`config.mk`:
```
export PLATFORM = ihp-sg13g2
export DESIGN_NAME = qa_shim_c0_rd_arb2
export DESIGN_NICKNAME = d
export VERILOG_FILES = /design/src/rtl/qa_shim_c0_rd_arb2.sv
export SDC_FILE = /design/constraint.sdc
export NUM_CORES = 1
export LEC_CHECK = 0
export BUFFER_PORTS_ARGS = -buffer_cell sg13g2_buf_2
export CORE_AREA = 20 20 412 415
export DETAILED_ROUTE_END_ITERATION = 7
export DIE_AREA = 0 0 432 435
export PLACE_DENSITY = 0.33
export RECOVER_POWER = 100
export SYNTH_ARGS = -nofsm -noshare
export SYNTH_HDL_FRONTEND = slang
export SYNTH_SLANG_ARGS = --single-unit
```
`constraint.sdc`:
```
create_clock -name clk -period 5 [get_ports clk]
set_input_delay 0.25 -clock clk [delete_from_list [all_inputs] [get_ports clk]]
set_output_delay 0.25 -clock clk [all_outputs]
set_load 0.1 [all_outputs]
```
`src/rtl/qa_shim_c0_rd_arb2.sv`:
```
// qa_shim_c0_rd_arb2
//   Shares one CCI channel 0 read-request path between two buffered AFU
//   clients. Round-robin grant, client id stamped into the tag MSB of the
//   issued header, responses routed back by that tag bit. A per-client
//   in-flight limit keeps either client from monopolising the channel.
//   Optional feature macro: QA_SHIM_C0_ARB_STATS_EN adds grant and
//   blocked-cycle counters (stat_grants_c0, stat_grants_c1, stat_blocked).
module qa_shim_c0_rd_arb2 #(
  parameter int CCI_TX_HDR_WIDTH = 61,
  parameter int CCI_RX_HDR_WIDTH = 18,
  parameter int CCI_DATA_WIDTH   = 512,
  parameter int CCI_TAG_WIDTH    = 13,
  parameter int MAX_OUTSTANDING  = 32
) (
  input  logic                                clk,
  input  logic                                reset,
  // Client request side (head of each client's buffering FIFO)
  input  logic [1:0]                          c_req_valid,
  input  logic [1:0][CCI_TX_HDR_WIDTH-1:0]    c_req_hdr,
  output logic [1:0]                          c_req_deq,
  // CCI channel 0 transmit
  output logic                                tx_rd_valid,
  output logic [CCI_TX_HDR_WIDTH-1:0]         tx_hdr,
  input  logic                                tx_alm_full,
  // CCI channel 0 read responses
  input  logic                                rx_rd_valid,
  input  logic [CCI_RX_HDR_WIDTH-1:0]         rx_hdr,
  input  logic [CCI_DATA_WIDTH-1:0]           rx_data,
  // Responses fanned out to the clients
  output logic [1:0]                          c_rx_rd_valid,
  output logic [CCI_RX_HDR_WIDTH-1:0]         c_rx_hdr,
  output logic [CCI_DATA_WIDTH-1:0]           c_rx_data,
  output logic                                err_underflow
`ifdef QA_SHIM_C0_ARB_STATS_EN
  ,
  output logic [31:0]                         stat_grants_c0,
  output logic [31:0]                         stat_grants_c1,
  output logic [31:0]                         stat_blocked
`endif
);

  localparam int TAG_MSB = CCI_TAG_WIDTH - 1;
  localparam int CNT_W   = $clog2(MAX_OUTSTANDING + 1);
  localparam logic [CNT_W-1:0] CNT_MAX = CNT_W'(MAX_OUTSTANDING);
  localparam logic [CNT_W-1:0] CNT_ONE = CNT_W'(1);

  // Round-robin priority pointer: which client wins a tie.
  typedef enum logic {
    PRIO_C0 = 1'b0,
    PRIO_C1 = 1'b1
  } prio_t;

  prio_t                    prio;
  prio_t                    prio_nxt;

  logic [1:0]               eligible;
  logic [1:0]               grant;
  logic                     grant_any;
  logic                     grant_sel;     // index of the granted client
  logic [CCI_TX_HDR_WIDTH-1:0] grant_hdr;

  logic [1:0][CNT_W-1:0]    outstanding;
  logic [1:0][CNT_W-1:0]    outstanding_nxt;
  logic [1:0]               rsp_hit;
  logic [1:0]               underflow_hit;

  // ------------------------------------------------------------------
  // Request side
  // ------------------------------------------------------------------

  // A client may be granted when it has a head entry, is under its
  // in-flight limit, and CCI is not almost full. Reset blocks any grant.
  always_comb begin
    for (int c = 0; c < 2; c++) begin
      eligible[c] = c_req_valid[c] && (outstanding[c] < CNT_MAX) &&
                    !tx_alm_full && !reset;
    end
  end

  // Pick at most one winner: a tie goes to the pointer, otherwise the
  // only eligible client wins.
  always_comb begin
    // NOTE: every combinational output gets a default first, so no path
    // through the block leaves it unassigned and no latch is inferred.
    grant = 2'b00;
    if (eligible == 2'b11) begin
      grant = (prio == PRIO_C1) ? 2'b10 : 2'b01;
    end else begin
      grant = eligible;
    end
  end

  assign grant_any = |grant;
  assign grant_sel = grant[1];
  assign c_req_deq = grant;

  // Stamp the winner's id into the tag MSB of its header.
  always_comb begin
    grant_hdr          = c_req_hdr[grant_sel];
    grant_hdr[TAG_MSB] = grant_sel;
  end

  // Pointer next state: move past the winner after a grant, else hold.
  always_comb begin
    prio_nxt = prio;
    if (grant_any) begin
      prio_nxt = grant_sel ? PRIO_C0 : PRIO_C1;
    end
  end

  // Pointer state register.
  always_ff @(posedge clk or posedge reset) begin
    // NOTE: clocked state uses non-blocking assignments so every register
    // samples the pre-edge values, independent of block ordering.
    if (reset) begin
      prio <= PRIO_C0;
    end else begin
      prio <= prio_nxt;
    end
  end

  // Output register: a grant issues to CCI on the following cycle. Once
  // loaded it always issues; CCI reserves slots beyond almost-full.
  always_ff @(posedge clk or posedge reset) begin
    if (reset) begin
      tx_rd_valid <= 1'b0;
      tx_hdr      <= '0;
    end else begin
      tx_rd_valid <= grant_any;
      if (grant_any) begin
        tx_hdr <= grant_hdr;
      end
    end
  end

  // ------------------------------------------------------------------
  // Response side
  // ------------------------------------------------------------------

  // Route by tag MSB with zero latency; the MSB is hidden from clients.
  always_comb begin
    rsp_hit[0]        = rx_rd_valid && (rx_hdr[TAG_MSB] == 1'b0);
    rsp_hit[1]        = rx_rd_valid && (rx_hdr[TAG_MSB] == 1'b1);
    c_rx_hdr          = rx_hdr;
    c_rx_hdr[TAG_MSB] = 1'b0;
  end

  assign c_rx_rd_valid = rsp_hit;
  assign c_rx_data     = rx_data;

  // ------------------------------------------------------------------
  // In-flight accounting
  // ------------------------------------------------------------------

  // Count up on grant, down on a routed response, unchanged when both
  // happen together. A response seen at zero saturates and is flagged.
  always_comb begin
    for (int c = 0; c < 2; c++) begin
      outstanding_nxt[c] = outstanding[c];
      underflow_hit[c]   = rsp_hit[c] && (outstanding[c] == '0);
      unique case ({grant[c], rsp_hit[c]})
        2'b10: outstanding_nxt[c] = outstanding[c] + CNT_ONE;
        2'b01: begin
          if (outstanding[c] != '0) begin
            outstanding_nxt[c] = outstanding[c] - CNT_ONE;
          end
        end
        default: outstanding_nxt[c] = outstanding[c];
      endcase
    end
  end

  // Per-client in-flight counters.
  always_ff @(posedge clk or posedge reset) begin
    if (reset) begin
      outstanding <= '0;
    end else begin
      outstanding <= outstanding_nxt;
    end
  end

  // Sticky debug flag for responses that had nothing to retire.
  always_ff @(posedge clk or posedge reset) begin
    if (reset) begin
      err_underflow <= 1'b0;
    end else if (|underflow_hit) begin
      err_underflow <= 1'b1;
    end
  end

`ifdef QA_SHIM_C0_ARB_STATS_EN
  // ------------------------------------------------------------------
  // Statistics
  // ------------------------------------------------------------------

  logic blocked;

  // A cycle is blocked when someone has a request yet nobody is granted;
  // only almost-full or the in-flight limit can cause that.
  assign blocked = (|c_req_valid) && !grant_any;

  // Free-running 32-bit counters; natural wrap at 2^32.
  always_ff @(posedge clk or posedge reset) begin
    if (reset) begin
      stat_grants_c0 <= '0;
      stat_grants_c1 <= '0;
      stat_blocked   <= '0;
    end else begin
      if (grant[0]) stat_grants_c0 <= stat_grants_c0 + 32'd1;
      if (grant[1]) stat_grants_c1 <= stat_grants_c1 + 32'd1;
      if (blocked)  stat_blocked   <= stat_blocked + 32'd1;
    end
  end
`endif

endmodule
```
# Word level (Yosys, flattened, before mapping)
# Index checks and enable logic that the tools add are counted.
# Widths: inputs -> output; s select.
# classes
addsub	4
magnitude_cmp	3
eq_ne	7
muxes	9
n_bitwise	1
n_reduce_logical	22
# ops
cell	count
$mux 61	2
$pmux 6 s2	2
$add 6x1->6 const B	2
$logic_not 6->1	2
$lt 6x6->1 const B	2
$mux 6	2
$reduce_bool 6->1	2
$sub 6x1->6 const B	2
$logic_and 1x1->1	10
$eq 2x2->1 const B	3
$eq 2x1->1 const B	2
$mux 2	2
$ne 2x2->1 const B	2
$reduce_and 2->1	2
$reduce_bool 2->1	2
$reduce_or 2->1	2
$logic_not 1->1	2
$lt 1x2->1 const B	1
$mux 1	1
$not 1->1	1
# totals
ff_bits	76
in_bits	658
out_inout_bits	597
elab_cells	52

# Longest topological paths before layout
# Gate-level depths: netlist of run 1.
# depth
word_depth	9
ltp_mapped	7
depth_no_buf	6

# Worst setup path before layout of run 1
# No wires, ideal clock.
# synth_timing
path_type	input to output
from	input c_req_valid[1]
to	output c_req_deq[1]
arrival_ns	1.179
required_time_ns	4.750
path_slack_ns	3.571
cell_stages	6
path_buffers	2
cell_sequence	nor2b_1 > and2_1 > nand2_1 > inv_1 > buf_2 > buf_1
# synth_between
elab_chain_len	5
# synth_lines
item	line	text
start: declaration	18	input logic [1:0] c_req_valid,
$logic_and 1x1->1 (*) (2 in series)	75	eligible[c] = c_req_valid[c] && (outstanding[c] < CNT_MAX) &&
$logic_and 1x1->1 (*)	76	!tx_alm_full && !reset;
$eq 2x2->1	86	if (eligible == 2'b11) begin
$mux 2 (*)	86	
end: declaration	20	output logic [1:0] c_req_deq,
# Every way passes the cells marked *; elsewhere a longest branch is shown, timed or not.

# Final worst setup path of run 1
# layout_timing
from	register outstanding[11] (netlist bit)
to	register tx_hdr[58]
# layout_between
elab_chain_len	8
word_cells_on_any_way	9
classes_between	order compare (1); eq/ne (1); mux (3); reduce/logical (4)
# layout_lines
item	line	text
start: declaration	62	logic [1:0][CNT_W-1:0] outstanding;
start signal: assignment	178	outstanding <= outstanding_nxt;
$lt 6x6->1 (*)	75	
$logic_and 1x1->1 (*) (2 in series)	75	
$logic_and 1x1->1 (*)	76	
$eq 2x2->1	86	
$mux 2 (*)	86	
$mux 61 (implied by the code) (2 in series)	99	grant_hdr = c_req_hdr[grant_sel];
end signal: assignment	131	tx_hdr <= grant_hdr;
end: declaration	23	output logic [CCI_TX_HDR_WIDTH-1:0] tx_hdr,
# Every way passes the cells marked *; elsewhere a longest branch is shown, timed or not. The select of a mux whose other input is x is not followed.
# A chain may end at the register's enable or synchronous reset.

==> results of run 1 <==
-- kinds of logic after synthesis --
logic type,after synthesis,synth area share
AOI/OAI and AO/OA,145,0.1438
xor gates and xnor gates,5,0.007157
buffers and inverters,619,0.4350
DFF,76,0.3672
other,1,0.0007157
and+or+nand+nor,52,0.04617
-- cells in the mapped netlist (all sizes together) (5+ instances only) --
master    n
buf     550
dfrbpq   76
inv      69
a22oi    68
o21ai    66
nor2     11
nand2     9
nand3     8
nor3      7
a21oi     6
and2      6
xnor2     5
-- flip-flops by register name, summed over array words and instances, names as in the netlist --
signal	cells
err_underflow	1
outstanding	12
tx_rd_valid	1
tx_hdr	61
prio	1
-- cells in the final DEF, fill, tap and decap left out, drive strengths merged, types with 6 or more instances in the layout --
cell type,n
a21oi,6
a22oi,68
and2,6
buf,248
dfrbpq,76
inv,73
nand2,9
nand3,8
nor2,11
nor3,7
o21ai,66
-- power by group --
part	total [mW]	switching, mW	internal [mW]
Clock	0.761	0.259	0.493
Sequential	1.05	0.0574	0.992
Combinational	0.619	0.500	0.119
-- area by class of cell --
cell class | instances | area share
Multi-Input combinational cell | 202 | 0.2270
Inverter | 69 | 0.04268
Tie cell | 1 | 0.0008247
Timing Repair Buffer | 231 | 0.2163
Sequential cell | 76 | 0.4231
Clock buffer | 17 | 0.08763
Clock inverter | 4 | 0.002474
-- stage by stage --
step | utilization | hold slack (ns) | area, sq um
after CTS | 0.05859 | 0.06841 | 8934
after global routing | 0.05771 | 0.06866 | 8800
final | 0.05771 | 0.2045 | 8800
after detailed placement | 0.05339 | 0.2793 | 8141
after global placement | 0.05339 | 0.2765 | 8141
after floorplan | - | 0.2702 | 10140
-- path summary, 6_finish.rpt --
check                                             from                        end  slack [ns]  depth (start not counted)
hold / removal                           c_req_hdr[69]      tx_hdr[8]$_DFFE_PP0P_        0.20                          3
min in group asynchronous                        reset     tx_hdr[34]$_DFFE_PP0P_        0.46                          2
max in group asynchronous                        reset     tx_hdr[10]$_DFFE_PP0P_        3.69                          5
setup reg to reg           outstanding[11]$_DFFE_PP0P_     tx_hdr[58]$_DFFE_PP0P_        2.83                         10
setup / recovery           outstanding[11]$_DFFE_PP0P_     tx_hdr[58]$_DFFE_PP0P_        2.83                         10
hold reg to reg              err_underflow$_DFFE_PP0P_  err_underflow$_DFFE_PP0P_        0.29                          1
-- routing by layer --
layer   part of all wire  wire length [microns]  GRT usage
Metal5            0.0075                    887   0.002000
Metal2              0.41                  48960     0.1454
Metal3              0.52                  61520     0.1489
Metal4             0.058                   6823    0.02097
-- worst min-delay path, delay by kind of cell --
family,cells,cell delay (ns)
AOI/OAI and AO/OA,2,0.09
buffers and inverters,1,0.05
==> summary.md, run 1 <==
| Metric | Value |
|---|---|
| Wirelength per Cell | 197.0 microns |
| Skew final | 0.01999 ns |
| Worst VDD drop | 0.001728 V |
| # hold bufs at CTS | 0 |
| GPL Wtd Cong | 0.8451 |
| Clock latency on the worst-skew pair | 0.24 ns |
| Synthesized area per cell | 11.29 sq um |
| TritonCTS Buffers | 17 |
| Initial antenna violation count | 1 |
| Clock root cell | buf_16 |
| CTS tree | built |
| Endpoint type of the worst setup path | flop |
| Critical path peak fanout | 8 |
| Synth Register Bits | 76 |
| Die area | 187900 sq um |
| Post-synth top flop | dfrbpq_1 |
| RSZ-0062 raised after global routing | no |
| Startpoint Class | flop |
| Seq. cell area | 3723 sq um |
| Via density | 7.373 |
| Finished Layout Cells | 600 |
| Fillers | 11791 |
| I/O pins | 1255 |
| Gr usage total | 0.07915 |
| Synth Instances | 898 |
| Dpl ws | 2.669 ns |
| HPWL after detailed placement | 111000 microns |
| Syn nets | 1556 |
| # setup viols final | 0 |
| Crit-path slowest cell | inv_1 |
| Share of the synthesized area in the top cell type | 0.3844 |
| Max-fanout violation count | 1 |
| Via Count | 4424 |
| Warnings, synthesis | 1 |
| Number of max-cap violations | 0 |
| Chip Width | 432 microns |
| Initial Utilization | 0.06651 |
| Most common cell on crit path | buf_1 |
| Setup CP Type | reg2reg |
| Post-route total power | 2.429 mW |
| Sinks on Clock Net | 76 |
| Final slew viol count | 0 |
| Antenna viol nets, final | 0 |
| GR Overflow Total | 0 |
| PD cells | 276.0 nW/um^2 |
| Failing checks | fanout limit |
| Clock-pin slew of the registers on the worst-case setup and hold paths | 0.03 ns |
| Synth cell types | 26 |
| # Taps | 0 |
| Vias in the first global route | 4809 |
| Slew headroom | 0.7277 |
| Detailed-route wire length | 118200 microns |
| DRT Pass-1 Iters | 4 |
| Rows | 103 |
| Setup Total Neg Slack | 0 ns |
| Status | finished with violations |
| Dpl cells | 579 |
| Post-Synthesis Cell Area | 10140 sq um |
| Area leader, netlist | buf_1 |
| CP required | 5.08 ns |
| FMAX | 0.4605 GHz |
| Largest net degree at the start of global routing | 17 |
| Synth area leaders | buf_1 (38%), dfrbpq_1 (37%), a22oi_1 (7.3%) |
| Global-route wire length before repair | 131400 microns |
| Final worst setup slack | 2.828 ns |
| Area of the multi-input gates | 1998 sq um |
| Period utilization | 0.4344 |
| Lkg Pwr | 8985 nW |
| Period minus WS final | 2.172 ns |
| IO buf count | 193 |
| H-tree depth | 4 |
| Fraction of layout cells with a size suffix above 1 | 0.2400 |
| Final net count | 1256 |
| Max incr delay on CP | 0.31 ns |
| Die height | 435 microns |
| Hold Violations, Final | 0 |
| Post-CTS Resized | 0 |
| Clock buffer depth | 2 |
| Worst Path Arrival | 2.25 ns |
| Post-CTS Setup Bufs | 0 |
| Register area share after synthesis | 0.3672 |
| DRC errors left | 0 |
| Starting DRT DRC Count | 295 |
| Core footprint | 152500 sq um |
| Cell chain of the critical path | nor2b_1 > and2_1 > nand2_1 > inv_1 > buf_1 > buf_1 > buf_1 > buf_1 > a22oi_1 > o21ai_1 |
| ANT cells | 0 |
| Largest delay share family, worst path | buffers and inverters |
| Hold Crit Class | in2reg |
| Slew at the pin closest to its max-slew limit | 0.6828 ns |
| P&R area growth vs syn | -13.24% |
| Worst Path Buf+Inv | 5 |
Note: power is estimated with default switching activity, not from simulation.
==> inputs of run 2 (changes only) <==
--- a/config.mk
+++ b/config.mk
@@ -6,9 +6,9 @@
 export NUM_CORES = 1
 export LEC_CHECK = 0
 export BUFFER_PORTS_ARGS = -buffer_cell sg13g2_buf_2
-export CORE_AREA = 20 20 412 415
+export CORE_AREA = 20 20 408 411
 export DETAILED_ROUTE_END_ITERATION = 7
-export DIE_AREA = 0 0 432 435
+export DIE_AREA = 0 0 428 431
 export PLACE_DENSITY = 0.33
 export RECOVER_POWER = 100
 export SYNTH_ARGS = -nofsm -noshare
==> constraint.sdc (replaced) <==
create_clock -name clk -period 2 [get_ports clk]
set_input_delay 0.1 -clock clk [delete_from_list [all_inputs] [get_ports clk]]
set_output_delay 0.1 -clock clk [all_outputs]
set_load 0.1 [all_outputs]
==> summary.md, run 2 (synthesis gave the netlist of run 1 again) <==
| Metric | Value |
|---|---|
| Seq. cell area | 3723 sq um (unchanged) |
| Post-CTS Setup Bufs | 0 (unchanged) |
| Finished Layout Cells | 619 (+3.2%) |
| Failing checks | fanout limit |
| Final slew viol count | 0 (unchanged) |
| Fraction of layout cells with a size suffix above 1 | 0.2407 (+0.0007108) |
| Setup CP Type | reg2reg |
| Skew final | 0.01941 ns (-0.0005789 ns) |
| Initial Utilization | 0.06783 (+0.001317) |
| Largest net degree at the start of global routing | 17 (unchanged) |
| Max reg flops | 61 (unchanged) |
| CP required | 2.11 ns (-2.97 ns) |
| Period minus WS final | 1.743 ns (-0.4289 ns) |
| Area of the multi-input gates | 1998 sq um (unchanged) |
| Wirelength per Cell | 184.2 microns (-6.5%) |
| Hold Crit Class | in2reg |
| Die area | 184500 sq um (-1.8%) |
| Number of max-cap violations | 0 (unchanged) |
| FMAX | 0.5738 GHz (+25%) |
| Initial antenna violation count | 1 (unchanged) |
| Critical path peak fanout | 8 (unchanged) |
| Post-CTS Resized | 0 (unchanged) |
| Core footprint | 149500 sq um (-1.9%) |
| Endpoint type of the worst setup path | flop |
| Sinks on Clock Net | 76 (unchanged) |
| Max incr delay on CP | 0.39 ns (+0.08 ns) |
| Slew headroom | 0.7057 (-0.02201) |
| Worst VDD drop | 0.003614 V (+110%) |
| Detailed-route wire length | 114000 microns (-3.5%) |
| Gr usage total | 0.07777 (-0.001379) |
| Vias in the first global route | 5023 (+4.4%) |
| Crit-path slowest cell | dlygate4sd3_1 |
| Fillers | 11574 (-1.8%) |
| H-tree depth | 4 (unchanged) |
| Hold slack | 0.07104 ns (-0.1335 ns) |
| Rows | 102 (-0.97%) |
| Clock-pin slew of the registers on the worst-case setup and hold paths | 0.03 ns (about the same) |
| Antenna viol nets, final | 0 (unchanged) |
| # setup viols final | 0 (unchanged) |
| I/O pins | 1255 (unchanged) |
| Setup Total Neg Slack | 0 ns (unchanged) |
| DRT Pass-1 Iters | 4 (unchanged) |
| Via density | 7.399 (+0.35%) |
| GR Overflow Total | 0 (unchanged) |
| Clock buffer depth | 2 (unchanged) |
| Most common cell on crit path | buf_1 |
| Post-route total power | 6.067 mW (+150%) |
| Biggest regs | tx_hdr (61), outstanding (12) |
| Max-fanout violation count | 1 (unchanged) |
| Final Cell Area | 9043 sq um (+2.8%) |
| Most frequent cells in the layout | buf_2 (129), buf_1 (111), dfrbpq_1 (76), inv_1 (73), a22oi_1 (68) |
| RSZ-0062 raised after global routing | no |
| Cell chain of the critical path | nor2b_1 > nand3_1 > inv_1 > buf_1 > buf_1 > a22oi_1 > dlygate4sd3_1 > o21ai_1 |
| Final net count | 1275 (+1.5%) |
| Commonest non-fill, non-tap cell in the layout | buf_2 |
| Starting DRT DRC Count | 205 (-31%) |
| Largest Register | tx_hdr |
| Die height | 431 microns (-0.92%) |
| Dpl cells | 589 (+1.7%) |
| Clock root cell | buf_16 |
| PD cells | 670.9 nW/um^2 (+140%) |
| Slew at the pin closest to its max-slew limit | 0.7380 ns (+0.05519 ns) |
| ANT cells | 0 (unchanged) |
| Lkg Pwr | 8782 nW (-2.3%) |
| HPWL after detailed placement | 105800 microns (-4.6%) |
| # hold bufs at CTS | 7 (+7) |
| Chip Width | 428 microns (-0.93%) |
| Global-route wire length before repair | 127200 microns (-3.2%) |
| Clock latency on the worst-skew pair | 0.24 ns (about the same) |
| Placement Cell Area | 8236 sq um (+1.2%) |
| Period utilization | 0.8714 (+0.4371) |
| Startpoint Class | flop |
| GPL Wtd Cong | 0.7835 (-7.3%) |
| Hold Violations, Final | 0 (unchanged) |
| Via Count | 4580 (+3.5%) |
| TritonCTS Buffers | 17 (unchanged) |
| CTS tree | built |
| Status | finished with violations |
| DRC errors left | 0 (unchanged) |
| IO buf count | 193 (unchanged) |
| # Taps | 0 (unchanged) |
| Worst Path Arrival | 1.85 ns (-0.40 ns) |
| P&R area growth vs syn | -10.84% |
run 2: changes by cell type in the layout (fill, tap and decap cells not counted):
cell / previous run / this run
dlygate4sd3_1: 0 / 9
buf_1: 106 / 111
buf_2: 125 / 129
buf_8: 0 / 1
run 2: through the flow:
step / utilization / setup WS, ns
floorplan: - / 0.3710
global placement: 0.05507 / 0.4901
detailed placement: 0.05507 / 0.4732
CTS: 0.06114 / 0.2638
global route: 0.06047 / 0.09487
finish: 0.06047 / 0.2571
run 2: final timing paths:
path	start	to	slack (ns)	depth (start not counted)
min in group asynchronous	reset	tx_hdr[38]$_DFFE_PP0P_	0.40	3
max	outstanding[5]$_DFFE_PP0P_	tx_hdr[30]$_DFFE_PP0P_	0.26	8
max reg2reg	outstanding[5]$_DFFE_PP0P_	tx_hdr[30]$_DFFE_PP0P_	0.26	8
min	c_req_hdr[79]	tx_hdr[18]$_DFFE_PP0P_	0.07	3
max in group asynchronous	reset	tx_hdr[45]$_DFFE_PP0P_	1.11	4
min reg2reg	err_underflow$_DFFE_PP0P_	err_underflow$_DFFE_PP0P_	0.28	1
run 2: routing by layer:
layer	track usage	wire length [microns]	vias up	part of all wire
Metal1	-	-	1846	-
Metal2	0.1330	43800	2442	0.38
Metal3	0.1480	59220	258	0.52
Metal4	0.02564	8723	34	0.076
Metal5	0.004157	2297	-	0.020
run 2: power breakdown:
group	switching [mW]	internal, mW	total [mW]
clock	0.646	1.23	1.89
combinational	1.25	0.311	1.56
sequential	0.140	2.48	2.62
total	2.03	4.02	6.07
run 2: area by class of cell:
type / instances / area share
clock buffer: 17 / 0.08527
clock inverter: 4 / 0.002408
inverter: 69 / 0.04153
multi-input combinational: 202 / 0.2209
sequential: 76 / 0.4117
tie: 1 / 0.0008026
timing repair buffer: 250 / 0.2374
run 2: worst max-delay path, delay by kind of cell (launching register included):
kind,cells,cell delay [ns]
and+or+nand+nor,2,0.29
buffers and inverters,4,0.97
AOI/OAI and AO/OA,2,0.14
DFF,1,0.21
==> inputs of run 3 (changes only) <==
--- a/config.mk
+++ b/config.mk
@@ -9,7 +9,6 @@
 export CORE_AREA = 20 20 408 411
 export DETAILED_ROUTE_END_ITERATION = 7
 export DIE_AREA = 0 0 428 431
-export PLACE_DENSITY = 0.33
 export RECOVER_POWER = 100
 export SYNTH_ARGS = -nofsm -noshare
 export SYNTH_HDL_FRONTEND = slang
==> summary.md, run 3 (synthesis gave the netlist of run 1 again) <==
| Metric | Value |
|---|---|
| Status | finished with violations |
| Failing checks | fanout limit |
| Max-fanout violation count | 1 (unchanged) |
| Most frequent cells in the layout | buf_2 (130), buf_1 (111), dlygate4sd3_1 (92), dfrbpq_1 (76), inv_1 (72) |
| Hold slack | 0.08444 ns (+0.01340 ns) |
| Post-route total power | 6.222 mW (+2.6%) |
| Global-route wire length before repair | 153200 microns (+20%) |
| Sw frac | 0.3380 (+0.002705) |
| Lkg Pwr | 8742 nW (-0.45%) |
| Via Count | 4996 (+9.1%) |
| Clock latency on the worst-skew pair | 0.24 ns (about the same) |
| RSZ-0062 raised after global routing | no |
| Initial Utilization | 0.06783 (unchanged) |
| R2r setup slk | 0.15 ns (-0.11 ns) |
| Commonest non-fill, non-tap cell in the layout | buf_2 |
| Period minus WS final | 1.848 ns (+0.1051 ns) |
| HPWL after detailed placement | 130600 microns (+23%) |
| Sinks on Clock Net | 76 (unchanged) |
| Die area | 184500 sq um (unchanged) |
| Final core utilization | 0.06966 (+0.009185) |
| Slew at the pin closest to its max-slew limit | 0.7451 ns (+0.007113 ns) |
| Hold Crit Class | in2reg |
| Antenna viol nets, final | 0 (unchanged) |
| DRC errors left | 0 (unchanged) |
| Wirelength per Cell | 199.1 microns (+8.1%) |
| Slew headroom | 0.7028 (-0.002837) |
| I/O pins | 1255 (unchanged) |
| Clock root cell | buf_16 |
| # setup viols final | 0 (unchanged) |
| Startpoint Class | flop |
| Setup Total Neg Slack | 0 ns (unchanged) |
| Endpoint type of the worst setup path | flop |
| Sequential power share | 0.422 (-0.010) |
| Worst Path Arrival | 1.96 ns (+0.11 ns) |
| Fraction of layout cells with a size suffix above 1 | 0.2162 (-0.02449) |
| Max reg flops | 61 (unchanged) |
| Initial antenna violation count | 0 (-1) |
| H-tree depth | 4 (unchanged) |
| Starting DRT DRC Count | 402 (+96%) |
| GPL Wtd Cong | 0.8843 (+13%) |
| DRT Pass-1 Iters | 4 (unchanged) |
| Chip Width | 428 microns (unchanged) |
| Critical path peak fanout | 8 (unchanged) |
| Detailed-route wire length | 140000 microns (+23%) |
| TritonCTS Buffers | 17 (unchanged) |
| Clk pwr share | 0.307 (-0.004) |
| PD cells | 597.3 nW/um^2 (-11%) |
| Fillers | 11402 (-1.5%) |
| # Taps | 0 (unchanged) |
| CP required | 2.11 ns (about the same) |
| Final slew viol count | 0 (unchanged) |
| GR Overflow Total | 0 (unchanged) |
| CTS tree | built |
| Core footprint | 149500 sq um (unchanged) |
| Via density | 7.107 (-4.0%) |
| Final net count | 1359 (+6.6%) |
| Worst VDD drop | 0.003460 V (-4.3%) |
| Switch Pwr | 2.103 mW (+3.4%) |
| Number of max-cap violations | 0 (unchanged) |
| Vias in the first global route | 5045 (+0.44%) |
| Int Power | 4.110 mW (+2.1%) |
| Hold Violations, Final | 0 (unchanged) |
| P&R area growth vs syn | 2.702% |
| Rows | 102 (unchanged) |
| Period utilization | 0.9240 (+0.05254) |
| Setup CP Type | reg2reg |
| IO buf count | 193 (unchanged) |
| Largest Register | tx_hdr |
| Die height | 431 microns (unchanged) |
| FMAX | 0.5411 GHz (-5.7%) |
| ANT cells | 0 (unchanged) |
| Largest net degree at the start of global routing | 17 (unchanged) |
| Combinational group share of total power | 0.271 (+0.014) |
| Skew final | 0.02290 ns (+0.003494 ns) |
| Biggest regs | tx_hdr (61), outstanding (12) |
| Gr usage total | 0.09543 (+0.01766) |
| Clock buffer depth | 2 (unchanged) |
| Clock-pin slew of the registers on the worst-case setup and hold paths | 0.03 ns (about the same) |
==> run 3: cell count changes in the layout (fill, tap and decap cells not counted) <==
| cell | before | now |
|---|---|---|
| buf_2 | 129 | 130 |
| dlygate4sd3_1 | 9 | 92 |
| inv_1 | 73 | 72 |
| inv_4 | 0 | 1 |
| nor2b_1 | 3 | 2 |
| nor2b_2 | 0 | 1 |
==> run 3: metrics by stage <==
step / cell area (sq um) / setup slack [ns] / instances
after floorplan: 10140 / 0.3710 / 898
after global placement: 8259 / 0.4994 / 588
after detailed placement: 8259 / 0.4576 / 588
after CTS: 10230 / 0.1475 / 681
after global routing: 10420 / 0.01874 / 703
final: 10420 / 0.1520 / 703
==> run 3: worst max-delay path, stage by stage (launching register included) <==
cell           delay, ns
dfrbpq_1            0.22
nor2b_1             0.13
and2_1              0.14
nand2_1             0.12
inv_1               0.16
buf_8               0.15
buf_1               0.22
a22oi_1             0.13
dlygate4sd3_1       0.41
o21ai_1             0.04
==> run 3: path summary, 6_finish.rpt <==
path                                              from  depth (start not counted)                   endpoint
max in group asynchronous                        reset                          4     tx_hdr[55]$_DFFE_PP0P_
max                        outstanding[11]$_DFFE_PP0P_                          9     tx_hdr[55]$_DFFE_PP0P_
min reg2reg                  err_underflow$_DFFE_PP0P_                          1  err_underflow$_DFFE_PP0P_
max reg2reg                outstanding[11]$_DFFE_PP0P_                          9     tx_hdr[55]$_DFFE_PP0P_
min                                     c_req_hdr[110]                          3     tx_hdr[49]$_DFFE_PP0P_
min in group asynchronous                        reset                          2     tx_hdr[43]$_DFFE_PP0P_
==> run 3: final cells by class <==
type | instances | area (sq um) | area share
flip-flops and latches | 76 | 3723 | 0.3574
repair buffers | 334 | 3511 | 0.3370
multi-input cells | 202 | 2001 | 0.1921
clock buffers | 17 | 771.1 | 0.07403
inverters | 69 | 381.0 | 0.03658
clock inverters | 4 | 21.77 | 0.002090
tie cells | 1 | 7.258 | 0.0006967
==> run 3: power groups by stage <==
stage,Combinational (mW),Sequential [mW],Clock [mW]
4_1_cts,1.74,2.63,2.00
5_1_grt,1.79,2.65,2.07
6_report,1.68,2.63,1.91
3_5_place_dp,1.65,2.64,0
2_1_floorplan,2.39,3.43,0
3_3_place_gp,1.65,2.63,0
==> run 3: metal layers <==
metal   share of wire  vias up  wire [microns]  global-route usage
Metal5          0.012        -            1720            0.004266
Metal4          0.043       22            5984             0.01595
Metal3           0.54      252           74940              0.1847
Metal2           0.41     2702           57340              0.1759
Metal1              -     2020               -                   -
==> run 3: timing repair <==
item | 4_1_cts | 5_1_grt
hold buffers | 72 | 20
endpoints found under the setup margin | 0 | 5
endpoints found under the hold margin | 38 | 10
setup buffers | 0 | 2
gates resized for setup | 0 | 1
